### config.mk
export PLATFORM = ihp-sg13g2
export DESIGN_NAME = rob_commit_ctrl
export DESIGN_NICKNAME = d
export VERILOG_FILES = /design/src/rtl/rob_pkg.sv /design/src/rtl/rob_commit_ctrl.sv
export SDC_FILE = /design/constraint.sdc
export NUM_CORES = 1
export LEC_CHECK = 0
export BUFFER_PORTS_ARGS = -buffer_cell sg13g2_buf_4
export CELL_PAD_IN_SITES_DETAIL_PLACEMENT = 0
export CELL_PAD_IN_SITES_GLOBAL_PLACEMENT = 1
export CORE_ASPECT_RATIO = 1.2
export CORE_UTILIZATION = 50
export CTS_CLUSTER_DIAMETER = 80
export DETAILED_ROUTE_END_ITERATION = 7
export HOLD_SLACK_MARGIN = 0.03
export PLACE_DENSITY_LB_ADDON = 0.1
export SLEW_MARGIN = 20
export SYNTH_ARGS = -nofsm -noshare
export SYNTH_HDL_FRONTEND = slang
export SYNTH_SLANG_ARGS = --single-unit
### constraint.sdc
create_clock -name clk_in -period 2.2 [get_ports clk_in]
set_clock_uncertainty 0.15 [all_clocks]
set_input_delay 0.22 -clock clk_in [delete_from_list [all_inputs] [get_ports clk_in]]
set_output_delay 0.22 -clock clk_in [all_outputs]
set_load 0.02 [all_outputs]
### src/rtl/rob_pkg.sv
// Shared types for the reorder-buffer commit sequencer.
// The entry struct is used both for storage and for decoding the head entry.
package rob_pkg;

  localparam int ROB_DEPTH = 8;
  localparam int IX_W      = $clog2(ROB_DEPTH);
  localparam int XLEN      = 32;
  localparam int REG_W     = 5;

  typedef logic [IX_W-1:0]  rob_ix_t;
  typedef logic [IX_W:0]    rob_cnt_t;
  typedef logic [REG_W-1:0] reg_addr_t;

  typedef struct packed {
    logic            valid;
    logic            ready;
    reg_addr_t       rd;
    logic            wr_rd;
    logic            branch;
    logic            mispredict;
    logic [XLEN-1:0] data;
  } rob_entry_t;

  // Pointers wrap naturally because ROB_DEPTH is a power of two.
  function automatic rob_ix_t ix_inc(input rob_ix_t ix);
    return ix + rob_ix_t'(1);
  endfunction

endpackage

### src/rtl/rob_commit_ctrl.sv
// In-order commit sequencer: allocates ROB slots, captures CDB results and
// retires the head into the register file, or flushes on a mispredicted branch.
module rob_commit_ctrl
  import rob_pkg::*;
(
  input  logic                             clk_in,
  input  logic                             rst_in,
  input  logic                             alloc_in,
  input  logic [REG_W-1:0]                 alloc_rd_in,
  input  logic                             alloc_wr_rd_in,
  input  logic                             alloc_branch_in,
  output logic                             alloc_ready_out,
  output logic [IX_W-1:0]                  alloc_ix_out,
  input  logic                             cdb_valid_in,
  input  logic [IX_W-1:0]                  cdb_ix_in,
  input  logic [XLEN-1:0]                  cdb_data_in,
  input  logic                             cdb_mispredict_in,
  output logic                             rf_we_out,
  output logic [REG_W-1:0]                 rf_wa_out,
  output logic [XLEN-1:0]                  rf_wd_out,
  output logic [IX_W-1:0]                  rf_wrob_ix_out,
  output logic                             flush_out,
  output logic [ROB_DEPTH-1:0][REG_W-1:0]  flush_addrs_out,
  output logic [IX_W:0]                    count_out
);

  rob_entry_t rob_q [ROB_DEPTH];
  rob_entry_t rob_d [ROB_DEPTH];
  rob_ix_t    head_q, head_d;
  rob_ix_t    tail_q, tail_d;
  rob_cnt_t   count_q, count_d;

  logic                            rf_we_q;
  reg_addr_t                       rf_wa_q;
  logic [XLEN-1:0]                 rf_wd_q;
  rob_ix_t                         rf_wrob_ix_q;
  logic                            flush_q;
  logic [ROB_DEPTH-1:0][REG_W-1:0] flush_addrs_q;
  logic [ROB_DEPTH-1:0][REG_W-1:0] flush_addrs_d;

  rob_entry_t head_ent;
  logic       flush_pend;
  logic       commit;
  logic       alloc_ready;
  logic       alloc_acc;
  rob_ix_t    pack_ix;
  rob_ix_t    pack_k;

  always_comb begin
    head_ent    = rob_q[head_q];
    flush_pend  = head_ent.valid & head_ent.ready & head_ent.branch & head_ent.mispredict;
    commit      = head_ent.valid & head_ent.ready & ~flush_pend;
    alloc_ready = (count_q < rob_cnt_t'(ROB_DEPTH)) && !flush_pend;
    alloc_acc   = alloc_in & alloc_ready;
  end

  // Younger writers are packed densely, oldest first, starting after the branch.
  always_comb begin
    flush_addrs_d = '0;
    pack_k        = '0;
    pack_ix       = '0;
    for (int i = 1; i < ROB_DEPTH; i++) begin
      pack_ix = head_q + rob_ix_t'(i);
      if (rob_q[pack_ix].valid && rob_q[pack_ix].wr_rd) begin
        flush_addrs_d[pack_k] = rob_q[pack_ix].rd;
        pack_k                = pack_k + rob_ix_t'(1);
      end
    end
  end

  always_comb begin
    rob_d   = rob_q;
    head_d  = head_q;
    tail_d  = tail_q;
    count_d = count_q;
    if (flush_pend) begin
      for (int i = 0; i < ROB_DEPTH; i++) begin
        rob_d[i].valid = 1'b0;
      end
      head_d  = ix_inc(head_q);
      tail_d  = ix_inc(head_q);
      count_d = '0;
    end else begin
      if (cdb_valid_in && rob_q[cdb_ix_in].valid) begin
        rob_d[cdb_ix_in].ready      = 1'b1;
        rob_d[cdb_ix_in].data       = cdb_data_in;
        rob_d[cdb_ix_in].mispredict = cdb_mispredict_in;
      end
      if (commit) begin
        rob_d[head_q].valid = 1'b0;
        head_d              = ix_inc(head_q);
      end
      // Full is judged on the registered count, so a same-edge commit never frees the tail.
      if (alloc_acc) begin
        rob_d[tail_q].valid      = 1'b1;
        rob_d[tail_q].ready      = 1'b0;
        rob_d[tail_q].rd         = alloc_rd_in;
        rob_d[tail_q].wr_rd      = alloc_wr_rd_in;
        rob_d[tail_q].branch     = alloc_branch_in;
        rob_d[tail_q].mispredict = 1'b0;
        rob_d[tail_q].data       = '0;
        tail_d                   = ix_inc(tail_q);
      end
      if (alloc_acc && !commit) begin
        count_d = count_q + rob_cnt_t'(1);
      end else if (!alloc_acc && commit) begin
        count_d = count_q - rob_cnt_t'(1);
      end
    end
  end

  always_ff @(posedge clk_in) begin
    if (rst_in) begin
      for (int i = 0; i < ROB_DEPTH; i++) begin
        rob_q[i] <= '0;
      end
      head_q  <= '0;
      tail_q  <= '0;
      count_q <= '0;
    end else begin
      rob_q   <= rob_d;
      head_q  <= head_d;
      tail_q  <= tail_d;
      count_q <= count_d;
    end
  end

  // Retire and flush buses are single-cycle pulses; data fields read zero when idle.
  always_ff @(posedge clk_in) begin
    if (rst_in) begin
      rf_we_q       <= 1'b0;
      rf_wa_q       <= '0;
      rf_wd_q       <= '0;
      rf_wrob_ix_q  <= '0;
      flush_q       <= 1'b0;
      flush_addrs_q <= '0;
    end else begin
      rf_we_q       <= commit & head_ent.wr_rd;
      rf_wa_q       <= commit ? head_ent.rd : '0;
      rf_wd_q       <= commit ? head_ent.data : '0;
      rf_wrob_ix_q  <= commit ? head_q : '0;
      flush_q       <= flush_pend;
      flush_addrs_q <= flush_pend ? flush_addrs_d : '0;
    end
  end

  assign alloc_ready_out = alloc_ready;
  assign alloc_ix_out    = tail_q;
  assign count_out       = count_q;
  assign rf_we_out       = rf_we_q;
  assign rf_wa_out       = rf_wa_q;
  assign rf_wd_out       = rf_wd_q;
  assign rf_wrob_ix_out  = rf_wrob_ix_q;
  assign flush_out       = flush_q;
  assign flush_addrs_out = flush_addrs_q;

endmodule

==> results of run 1 <==
where the power goes:
part / total [µW] / switching, µW / internal, µW
sequential: 10600 / 40.2 / 10500
clock: 6620 / 2260 / 4360
combinational: 648 / 395 / 253
final timing paths:
kind | from | cells after the start | end
setup reg to reg | head_q[0] | 13 | flush_addrs_out[9]
hold / removal | rob_q[151] | 2 | rob_q[151]
hold reg to reg | rob_q[151] | 2 | rob_q[151]
setup / recovery | head_q[0] | 13 | flush_addrs_out[9]
per-stage QoR:
stage	worst slack [ps]	TNS (ps)
3_5_place_dp	-200	-7120
5_1_grt	-41.0	-218
2_1_floorplan	223	0
4_1_cts	0.0244	0
3_3_place_gp	-168	-4710
6_report	66.5	0
Yosys cell counts:
master / number
inv_8: 1
xor2_1: 4
buf_16: 3
buf_2: 64
and2_2: 1
nor2_2: 5
buf_4: 59
buf_8: 31
tielo: 1
inv_1: 287
and3_2: 3
a221oi_1: 23
nand3b_1: 5
and2_1: 33
xnor2_1: 13
nor3_2: 4
nor4_1: 2
nand3_1: 18
nand2_1: 276
nand2b_2: 3
nand2b_1: 9
nor2b_1: 20
nor2_1: 62
o21ai_1: 86
nand4_1: 5
or2_1: 12
nor3_1: 26
and3_1: 4
inv_4: 2
a21o_1: 9
or4_1: 1
mux2_1: 108
buf_1: 118
mux4_1: 94
nand2_2: 2
tiehi: 1
dfrbpq_1: 423
or3_1: 7
a22oi_1: 257
a21oi_2: 3
a21oi_1: 159
and4_1: 1
area by class of cell:
class	count	area [µm²]	area share, %
clock inverters	3	16.3	0.0325
repair buffers	533	6310	12.6
clock buffers	66	2990	5.96
inverters	290	1610	3.20
multi-input cells	1255	15500	30.8
flip-flops and latches	423	20700	41.3
tie cells	428	3110	6.18
sequential cells by signal, indices dropped and copies added, names as in the netlist:
register         cells
alloc_ix_out         3
count_out            4
flush_addrs_out     35
flush_out            1
head_q               3
rf_wa_out            5
rf_wd_out           32
rf_we_out            1
rf_wrob_ix_out       3
rob_q              336
layer usage:
| layer | share of wire (%) | track usage, % | wire length (µm) |
|---|---|---|---|
| Metal2 | 55 | 31.3 | 50500 |
| Metal4 | 5.9 | 0.534 | 5400 |
| Metal3 | 39 | 15.7 | 35200 |
| Metal5 | 0.014 | 0 | 13 |
worst max-delay path, cell delays in order (launching register included):
cell and delay [ps]:
dfrbpq_2 200, buf_8 90, buf_1 90, mux4_1 260
and2_2 110, a21oi_2 120, xnor2_1 140, buf_2 120
a221oi_1 210, buf_1 150, o21ai_1 100, buf_2 100
a22oi_1 80, a21oi_1 80
repair_timing:
| item | CTS | global route |
|---|---|---|
| pin swaps | 3 | 30 |
| hold buffers | 42 | 0 |
| setup buffers | 8 | 31 |
| gates resized for setup | 13 | 76 |
| setup endpoints to repair | 145 | 309 |
| endpoints found under the hold margin | 315 | 0 |
kinds of logic after synthesis:
logic type | Yosys count
other | 2
AND/OR/NAND/NOR | 499
buffers and inverters | 565
multiplexers | 202
AO/OA/AOI/OAI | 537
flip-flops | 423
XOR/XNOR | 17
==> impl_results.html, run 1 <==
<table>
<tr><th>Metric</th><th>Value</th></tr>
<tr><th colspan="2">Timing</th></tr>
<tr><td>Unrepaired setup endpoints after global routing</td><td>yes</td></tr>
<tr><td>Achievable frequency</td><td>about 470 MHz</td></tr>
<tr><td>Max-fanout violation count</td><td>0</td></tr>
<tr><td>Fin crit share</td><td>between 90 and 100%</td></tr>
<tr><td>Min cycle time layout</td><td>between 2000 and 2500 ps</td></tr>
<tr><td>Worst Tran Pin Value</td><td>slightly above 400 ps</td></tr>
<tr><td>Final-report hold violation count</td><td>0</td></tr>
<tr><td>Fin. max-slew vios</td><td>0</td></tr>
<tr><td>Worst hold margin</td><td>around 130 ps</td></tr>
<tr><td>Final setup viols</td><td>0</td></tr>
<tr><td>Remaining max-slew budget at the tightest pin</td><td>approximately 84%</td></tr>
<tr><th colspan="2">Place</th></tr>
<tr><td>Count of buffers from port buffering</td><td>between 100 and 150</td></tr>
<tr><td>Routability-driven placement congestion ratio</td><td>approximately 0.50</td></tr>
<tr><td>Post-DP Area</td><td>roughly 46000 µm²</td></tr>
<tr><td>Placed cells</td><td>around 2800</td></tr>
<tr><td>DPL Wire Length</td><td>a little under 70 mm</td></tr>
<tr><th colspan="2">Power and ir drop</th></tr>
<tr><td>Cell Pwr Density</td><td>about 350 nW/µm²</td></tr>
<tr><td>LEAKAGE</td><td>between 2 and 2.5 µW</td></tr>
<tr><td>Peak VDD IR</td><td>about 8.2 mV</td></tr>
<tr><td>Overall Power</td><td>17800 µW</td></tr>
<tr><th colspan="2">Final layout</th></tr>
<tr><td>Final instance area</td><td>50200 µm²</td></tr>
<tr><td>Fraction of final layout cells sized beyond drive strength 1</td><td>approximately an eighth</td></tr>
<tr><td>Most common cell after layout, fill and taps aside</td><td>tiehi</td></tr>
<tr><td>Number of inserted diodes</td><td>0</td></tr>
<tr><td>Top library cells by usage in the layout, fill and taps aside</td><td>tiehi, dfrbpq_1, inv_1</td></tr>
<tr><td>Nets</td><td>slightly above 3000</td></tr>
<tr><td>Share of the core filled with cells in the final layout</td><td>a little over 60%</td></tr>
<tr><td>Signed area change from the synthesized netlist to the final layout</td><td>22.9%</td></tr>
<tr><td>Final cell count without fillers</td><td>between 2000 and 3000</td></tr>
<tr><td>Filler Cells Inserted</td><td>roughly 4000</td></tr>
<tr><th colspan="2">Clock tree</th></tr>
<tr><td>Root buf cell</td><td>buf_16</td></tr>
<tr><td>Number of H-tree levels</td><td>3</td></tr>
<tr><td>Clock-pin slew of the registers on the worst-case setup and hold paths</td><td>roughly 20 ps</td></tr>
<tr><td>Deepest clock path buffer count</td><td>3</td></tr>
<tr><td>Clock latency at the later pin of the worst-skew pair</td><td>roughly 290 ps</td></tr>
<tr><td>Number of CTS-inserted buffers</td><td>63</td></tr>
<tr><td>CTS tree</td><td>done</td></tr>
<tr><td>Number of sinks handled by clock tree synthesis</td><td>~420</td></tr>
<tr><th colspan="2">Worst setup path</th></tr>
<tr><td>Data arrival, critical path</td><td>between 2000 and 2500 ps</td></tr>
<tr><td>Critical-path maximum fanout</td><td>7</td></tr>
<tr><td>Flop-to-flop setup slack</td><td>roughly 66 ps</td></tr>
<tr><td>Kind of start point of the critical path</td><td>register</td></tr>
<tr><td>Setup crit end kind</td><td>register</td></tr>
<tr><td>Worst endpoint required time</td><td>around 2200 ps</td></tr>
<tr><td>Type of the worst setup path</td><td>register to register</td></tr>
<tr><th colspan="2">Floorplan</th></tr>
<tr><td>Core ar.</td><td>~81000 µm²</td></tr>
<tr><td>Number of I/O pins</td><td>between 100 and 150</td></tr>
<tr><td>Standard-cell rows</td><td>slightly above 80</td></tr>
<tr><td>Effective utilization at floorplan</td><td>50.6%</td></tr>
<tr><td>Chip Width</td><td>slightly below 300 µm</td></tr>
<tr><td>Tapcell count</td><td>0</td></tr>
<tr><td>Die boundary height</td><td>~350 µm</td></tr>
<tr><td>Total Die Area</td><td>~100000 µm²</td></tr>
<tr><th colspan="2">Synth</th></tr>
<tr><td>Ranking of synthesized cells by area</td><td>dfrbpq_1, mux4_1, a22oi_1, nand2_1, mux2_1</td></tr>
<tr><td>Synthesized-area fraction occupied by ao, oa, aoi and oai cells</td><td>a little over an eighth</td></tr>
<tr><td>Cells after Synth</td><td>between 2000 and 2500</td></tr>
<tr><td>Multiplexer share of the synthesized area</td><td>13.6%</td></tr>
<tr><td>Total of warnings raised by yosys</td><td>1</td></tr>
<tr><td>Sequential share of the synthesized area</td><td>between 50% and 60%</td></tr>
<tr><td>Biggest area consumer among synthesized cells</td><td>dfrbpq_1</td></tr>
<tr><td>Fraction of synthesized cell area in xor and xnor cells</td><td>less than 1%</td></tr>
<tr><td>Average cell area after synthesis</td><td>~18 µm²</td></tr>
<tr><td>Top-area cell type share of the netlist area</td><td>a little over 50%</td></tr>
<tr><td>Number of different library cells in the post-synthesis netlist</td><td>42</td></tr>
<tr><td>Area share of and/or/nand/nor cells after synthesis</td><td>under 10%</td></tr>
<tr><td>Main combinational cell family by area after synthesis</td><td>multiplexers</td></tr>
<tr><td>Summed instance area of the synthesized netlist</td><td>40900 µm²</td></tr>
<tr><td>Total of flip-flops plus latches after synthesis</td><td>around 420</td></tr>
<tr><th colspan="2">GRT</th></tr>
<tr><td>Wire length of the first global-routing pass</td><td>between 100 and 150 mm</td></tr>
<tr><td>GRT overflow</td><td>0</td></tr>
<tr><td>Antenna violations before repair</td><td>0</td></tr>
<tr><td>Global routing usage summed across all routing layers</td><td>a little under an eighth</td></tr>
<tr><td>Largest net degree at the start of global routing</td><td>9</td></tr>
<tr><td>Via count of the first global-routing pass</td><td>18200</td></tr>
<tr><th colspan="2">Hold path</th></tr>
<tr><td>Type of the most critical hold path</td><td>register to register</td></tr>
<tr><th colspan="2">Drt</th></tr>
<tr><td>Number of search-and-repair iterations in the first detailed-routing pass</td><td>6</td></tr>
<tr><td>Drc violations</td><td>0</td></tr>
<tr><td>Total routed wirelength</td><td>~91 mm</td></tr>
<tr><td>Residual antenna-violating net count after detailed routing</td><td>0</td></tr>
<tr><td>Count of vias placed by the detailed router</td><td>~18000</td></tr>
<tr><td>WL per Instance</td><td>30.4 µm</td></tr>
<tr><td>Drt via density</td><td>6.10</td></tr>
<tr><td>Initial detailed-routing violation count</td><td>about 1400</td></tr>
<tr><th colspan="2">Run status</th></tr>
<tr><td>Outcome</td><td>complete, no violations</td></tr>
<tr><th colspan="2">Run</th></tr>
<tr><td>Max-cap viol count</td><td>0</td></tr>
</table>
Note: power is estimated with default switching activity, not from simulation.
==> inputs of run 2 (changes only) <==
- CORE_UTILIZATION: 50 -> 54
- clock period: 2.2 -> 2.5 ns (I/O delays scaled with it)
==> run 2 against run 1 <==
Clock power fell by 13%. Routed wire length fell by 3.8%. Largest power group unchanged. Utilization rose by 2.9 points. Non-clock buffer count fell by 92. Flip-flop and latch count did not move.
==> impl_results.html, run 2 (synthesis results as in run 1) <==
<table>
<tr><th>Metric</th><th>Value</th></tr>
<tr><th colspan="2">Clock tree</th></tr>
<tr><td>Root buf cell</td><td>buf_16</td></tr>
<tr><td>Number of H-tree levels</td><td>3 (unchanged)</td></tr>
<tr><td>CTS tree</td><td>done</td></tr>
<tr><td>Clock latency at the later pin of the worst-skew pair</td><td>290 ps (about the same)</td></tr>
<tr><td>Number of sinks handled by clock tree synthesis</td><td>423 (unchanged)</td></tr>
<tr><td>Clock-pin slew of the registers on the worst-case setup and hold paths</td><td>30 ps (about the same)</td></tr>
<tr><td>Deepest clock path buffer count</td><td>3 (unchanged)</td></tr>
<tr><td>Number of CTS-inserted buffers</td><td>62 (-1.6%)</td></tr>
<tr><th colspan="2">Worst setup path</th></tr>
<tr><td>Bufs and invs on worst path</td><td>6 (+1)</td></tr>
<tr><td>Startpoint of the worst register-to-register path</td><td>head_q[0]</td></tr>
<tr><td>Launch point of the critical path</td><td>head_q[0]</td></tr>
<tr><td>End point of the critical path</td><td>flush_addrs_out[8]</td></tr>
<tr><td>Kind of start point of the critical path</td><td>register</td></tr>
<tr><td>R2R depth</td><td>13 (unchanged)</td></tr>
<tr><td>Worst endpoint required time</td><td>2500 ps (+290 ps)</td></tr>
<tr><td>Cell count along the critical path</td><td>13 (unchanged)</td></tr>
<tr><td>Setup crit end kind</td><td>register</td></tr>
<tr><td>Cell chain of the critical path</td><td>buf_16 &gt; inv_8 &gt; buf_2 &gt; mux2_1 &gt; mux4_1 &gt; buf_2 &gt; buf_1 &gt; nor3_2 &gt; a22oi_1 &gt; nand3_1 &gt; buf_1 &gt; a221oi_1 &gt; a21oi_1</td></tr>
<tr><td>Flop-to-flop setup slack</td><td>110 ps (+40 ps)</td></tr>
<tr><td>Crit-path slowest cell</td><td>dfrbpq_2</td></tr>
<tr><td>Highest cell delay on the worst timing path</td><td>260 ps (about the same)</td></tr>
<tr><td>Data arrival, critical path</td><td>2400 ps (+260 ps)</td></tr>
<tr><td>Largest delay share family, worst path</td><td>buffers and inverters</td></tr>
<tr><td>Type of the worst setup path</td><td>register to register</td></tr>
<tr><td>Reg2reg end</td><td>flush_addrs_out[8]</td></tr>
<tr><td>Critical-path maximum fanout</td><td>8 (+1)</td></tr>
<tr><th colspan="2">Timing</th></tr>
<tr><td>Min cycle time layout</td><td>2390 ps (+258 ps)</td></tr>
<tr><td>Final setup viols</td><td>0 (unchanged)</td></tr>
<tr><td>Max-fanout violation count</td><td>0 (unchanged)</td></tr>
<tr><td>Achievable frequency</td><td>418 MHz (-11%)</td></tr>
<tr><td>Unrepaired setup endpoints after global routing</td><td>no</td></tr>
<tr><td>Worst hold margin</td><td>76.6 ps (-55.9 ps)</td></tr>
<tr><td>Fin. max-slew vios</td><td>0 (unchanged)</td></tr>
<tr><td>Worst Tran Pin Value</td><td>409 ps (-3.01 ps)</td></tr>
<tr><td>Fin crit share</td><td>95.7% (-1.3 points)</td></tr>
<tr><td>Final-report hold violation count</td><td>0 (unchanged)</td></tr>
<tr><td>Fin worst setup slack</td><td>108 ps (+41.7 ps)</td></tr>
<tr><td>Remaining max-slew budget at the tightest pin</td><td>83.7% (+0.12 points)</td></tr>
<tr><th colspan="2">Final layout</th></tr>
<tr><td>Top library cells by usage in the layout, fill and taps aside</td><td>tiehi, dfrbpq_1, inv_1</td></tr>
<tr><td>Area of the multi-input gates</td><td>15400 µm² (-0.63%)</td></tr>
<tr><td>Fraction of final layout cells sized beyond drive strength 1</td><td>10.2% (-2.8 points)</td></tr>
<tr><td>Register with the most flip-flops</td><td>rob_q</td></tr>
<tr><td>Number of inserted diodes</td><td>0 (unchanged)</td></tr>
<tr><td>Signed area change from the synthesized netlist to the final layout</td><td>19.2%</td></tr>
<tr><td>Sequential standard cell area</td><td>20700 µm² (unchanged)</td></tr>
<tr><td>Flip-flop count of the largest register, all copies and words added</td><td>336 (unchanged)</td></tr>
<tr><td>Nets</td><td>2948 (-3.1%)</td></tr>
<tr><td>Filler Cells Inserted</td><td>3648 (-9.5%)</td></tr>
<tr><td>Most common cell after layout, fill and taps aside</td><td>tiehi</td></tr>
<tr><th colspan="2">Drt</th></tr>
<tr><td>Drt via density</td><td>6.14 (+0.56%)</td></tr>
<tr><td>Drc violations</td><td>0 (unchanged)</td></tr>
<tr><td>Count of vias placed by the detailed router</td><td>17800 (-2.6%)</td></tr>
<tr><td>Residual antenna-violating net count after detailed routing</td><td>0 (unchanged)</td></tr>
<tr><td>Total routed wirelength</td><td>87.5 mm (-3.8%)</td></tr>
<tr><td>Initial detailed-routing violation count</td><td>1238 (-14%)</td></tr>
<tr><td>Number of search-and-repair iterations in the first detailed-routing pass</td><td>5 (-1)</td></tr>
<tr><td>WL per Instance</td><td>30.2 µm (-0.70%)</td></tr>
<tr><th colspan="2">Power and ir drop</th></tr>
<tr><td>Proportion of power drawn by the clock network</td><td>37.0% (about the same)</td></tr>
<tr><td>Design internal power</td><td>13200 µW (-13%)</td></tr>
<tr><td>Peak VDD IR</td><td>6.78 mV (-17%)</td></tr>
<tr><td>Cell Pwr Density</td><td>320 nW/µm² (-10%)</td></tr>
<tr><td>Proportion of power drawn by combinational gates</td><td>3.4% (-0.2 points)</td></tr>
<tr><td>Switching power as a share of total power</td><td>15.1% (about the same)</td></tr>
<tr><td>Switching power of the nets</td><td>2360 µW (-13%)</td></tr>
<tr><td>Register share of total power</td><td>59.7% (+0.5 points)</td></tr>
<tr><td>LEAKAGE</td><td>1.92 µW (-14%)</td></tr>
<tr><th colspan="2">GRT</th></tr>
<tr><td>Wire length of the first global-routing pass</td><td>134 mm (-2.9%)</td></tr>
<tr><td>Largest net degree at the start of global routing</td><td>9 (unchanged)</td></tr>
<tr><td>Antenna violations before repair</td><td>0 (unchanged)</td></tr>
<tr><td>Global routing usage summed across all routing layers</td><td>11.9% (+0.42 points)</td></tr>
<tr><td>GR Util Metal4</td><td>0.626% (+0.092 points)</td></tr>
<tr><td>Via count of the first global-routing pass</td><td>17900 (-1.5%)</td></tr>
<tr><td>Metal3 Track Usage GR</td><td>16.0% (+0.36 points)</td></tr>
<tr><td>GRT overflow</td><td>0 (unchanged)</td></tr>
<tr><td>GRT Max-Usage Layer</td><td>Metal2</td></tr>
<tr><td>Metal2 usage</td><td>32.5% (+1.2 points)</td></tr>
<tr><th colspan="2">Floorplan</th></tr>
<tr><td>Core ar.</td><td>74800 µm² (-7.4%)</td></tr>
<tr><td>Effective utilization at floorplan</td><td>54.6% (+4.0 points)</td></tr>
<tr><td>Standard-cell rows</td><td>79 (-3.7%)</td></tr>
<tr><td>Chip Width</td><td>286 µm (-3.3%)</td></tr>
<tr><td>Total Die Area</td><td>96200 µm² (-6.6%)</td></tr>
<tr><td>Number of I/O pins</td><td>137 (unchanged)</td></tr>
<tr><td>Tapcell count</td><td>0 (unchanged)</td></tr>
<tr><td>Die boundary height</td><td>336 µm (-3.4%)</td></tr>
<tr><th colspan="2">Hold path</th></tr>
<tr><td>Type of the most critical hold path</td><td>primary input to register</td></tr>
<tr><th colspan="2">Place</th></tr>
<tr><td>DPL Wire Length</td><td>66.8 mm (-3.9%)</td></tr>
<tr><td>Worst slack at placement</td><td>-1.67 ps (+198 ps)</td></tr>
<tr><td>Count of buffers from port buffering</td><td>131 (unchanged)</td></tr>
<tr><td>Routability-driven placement congestion ratio</td><td>0.498 (-1.3%)</td></tr>
<tr><th colspan="2">Run</th></tr>
<tr><td>Max-cap viol count</td><td>0 (unchanged)</td></tr>
<tr><th colspan="2">Run status</th></tr>
<tr><td>Outcome</td><td>complete, no violations</td></tr>
</table>
-- run 2: cell count changes in the layout (fill, tap and decap cells not counted), sizes merged --
cell         change
buf             -92
inv              -2
dlygate4sd3      -1
-- run 2: layer usage --
metal | routed length (µm) | vias to the layer above | part of all wire [%]
Metal5 | 68 | - | 0.078
Metal4 | 4560 | 8 | 5.2
Metal3 | 33200 | 577 | 38
Metal2 | 49700 | 8248 | 57
Metal1 | - | 8978 | -
-- run 2: timing repair --
| item | CTS | global route |
|---|---|---|
| pin swaps | 0 | 1 |
| endpoints found under the hold margin | 298 | 0 |
| gates resized for setup | 2 | 10 |
| endpoints found under the setup margin | 3 | 112 |
| hold buffers | 41 | 0 |
| gates cloned | 0 | 0 |
| setup buffers | 0 | 1 |
-- run 2: final cells by class --
type	instances	share of cell area, %
clock inverters	1	0.0112
repair buffers	441	10.2
multi-input cells	1255	31.5
tie cells	428	6.38
flip-flops and latches	423	42.5
clock buffers	65	6.05
inverters	290	3.29
-- run 2: worst register-to-register path: cells and delay by family (launching register included) --
family          cells  stage delay, ps
mux                 2             450
buf+inv             6             710
compound gates      3             460
flops               1             260
simple gates        2             220
-- run 2: power by group through the flow --
stage	logic (µW)	clock network [µW]	registers, µW
floorplan	345	0	9350
global placement	460	0	9360
detailed placement	465	0	9360
CTS	508	5800	9290
global route	576	6020	9290
finish	522	5760	9290
-- run 2: worst min path at each step --
stage / start / endpoint / slack [ps] / cells past startpoint
detailed placement: rob_q[143] / rob_q[143] / 130 / 2
CTS: alloc_in / count_out[3] / 30 / 4
global route: alloc_in / count_out[3] / 60 / 4
floorplan: rob_q[82] / rob_q[82] / 110 / 2
finish: alloc_in / count_out[3] / 80 / 4
global placement: rob_q[134] / rob_q[134] / 120 / 2
-- run 2: per-stage QoR --
step                      util (%)  instance area, µm²  setup TNS (ps)  total power (µW)  instances
after floorplan                  -               44000               0              9690       2671
after global placement        60.2               45100               0              9820       2795
after detailed placement      60.2               45100           -1.67              9830       2795
after CTS                     65.1               48700               0             15600       2902
after global routing          65.1               48700               0             15900       2903
final                         65.1               48700               0             15600       2903
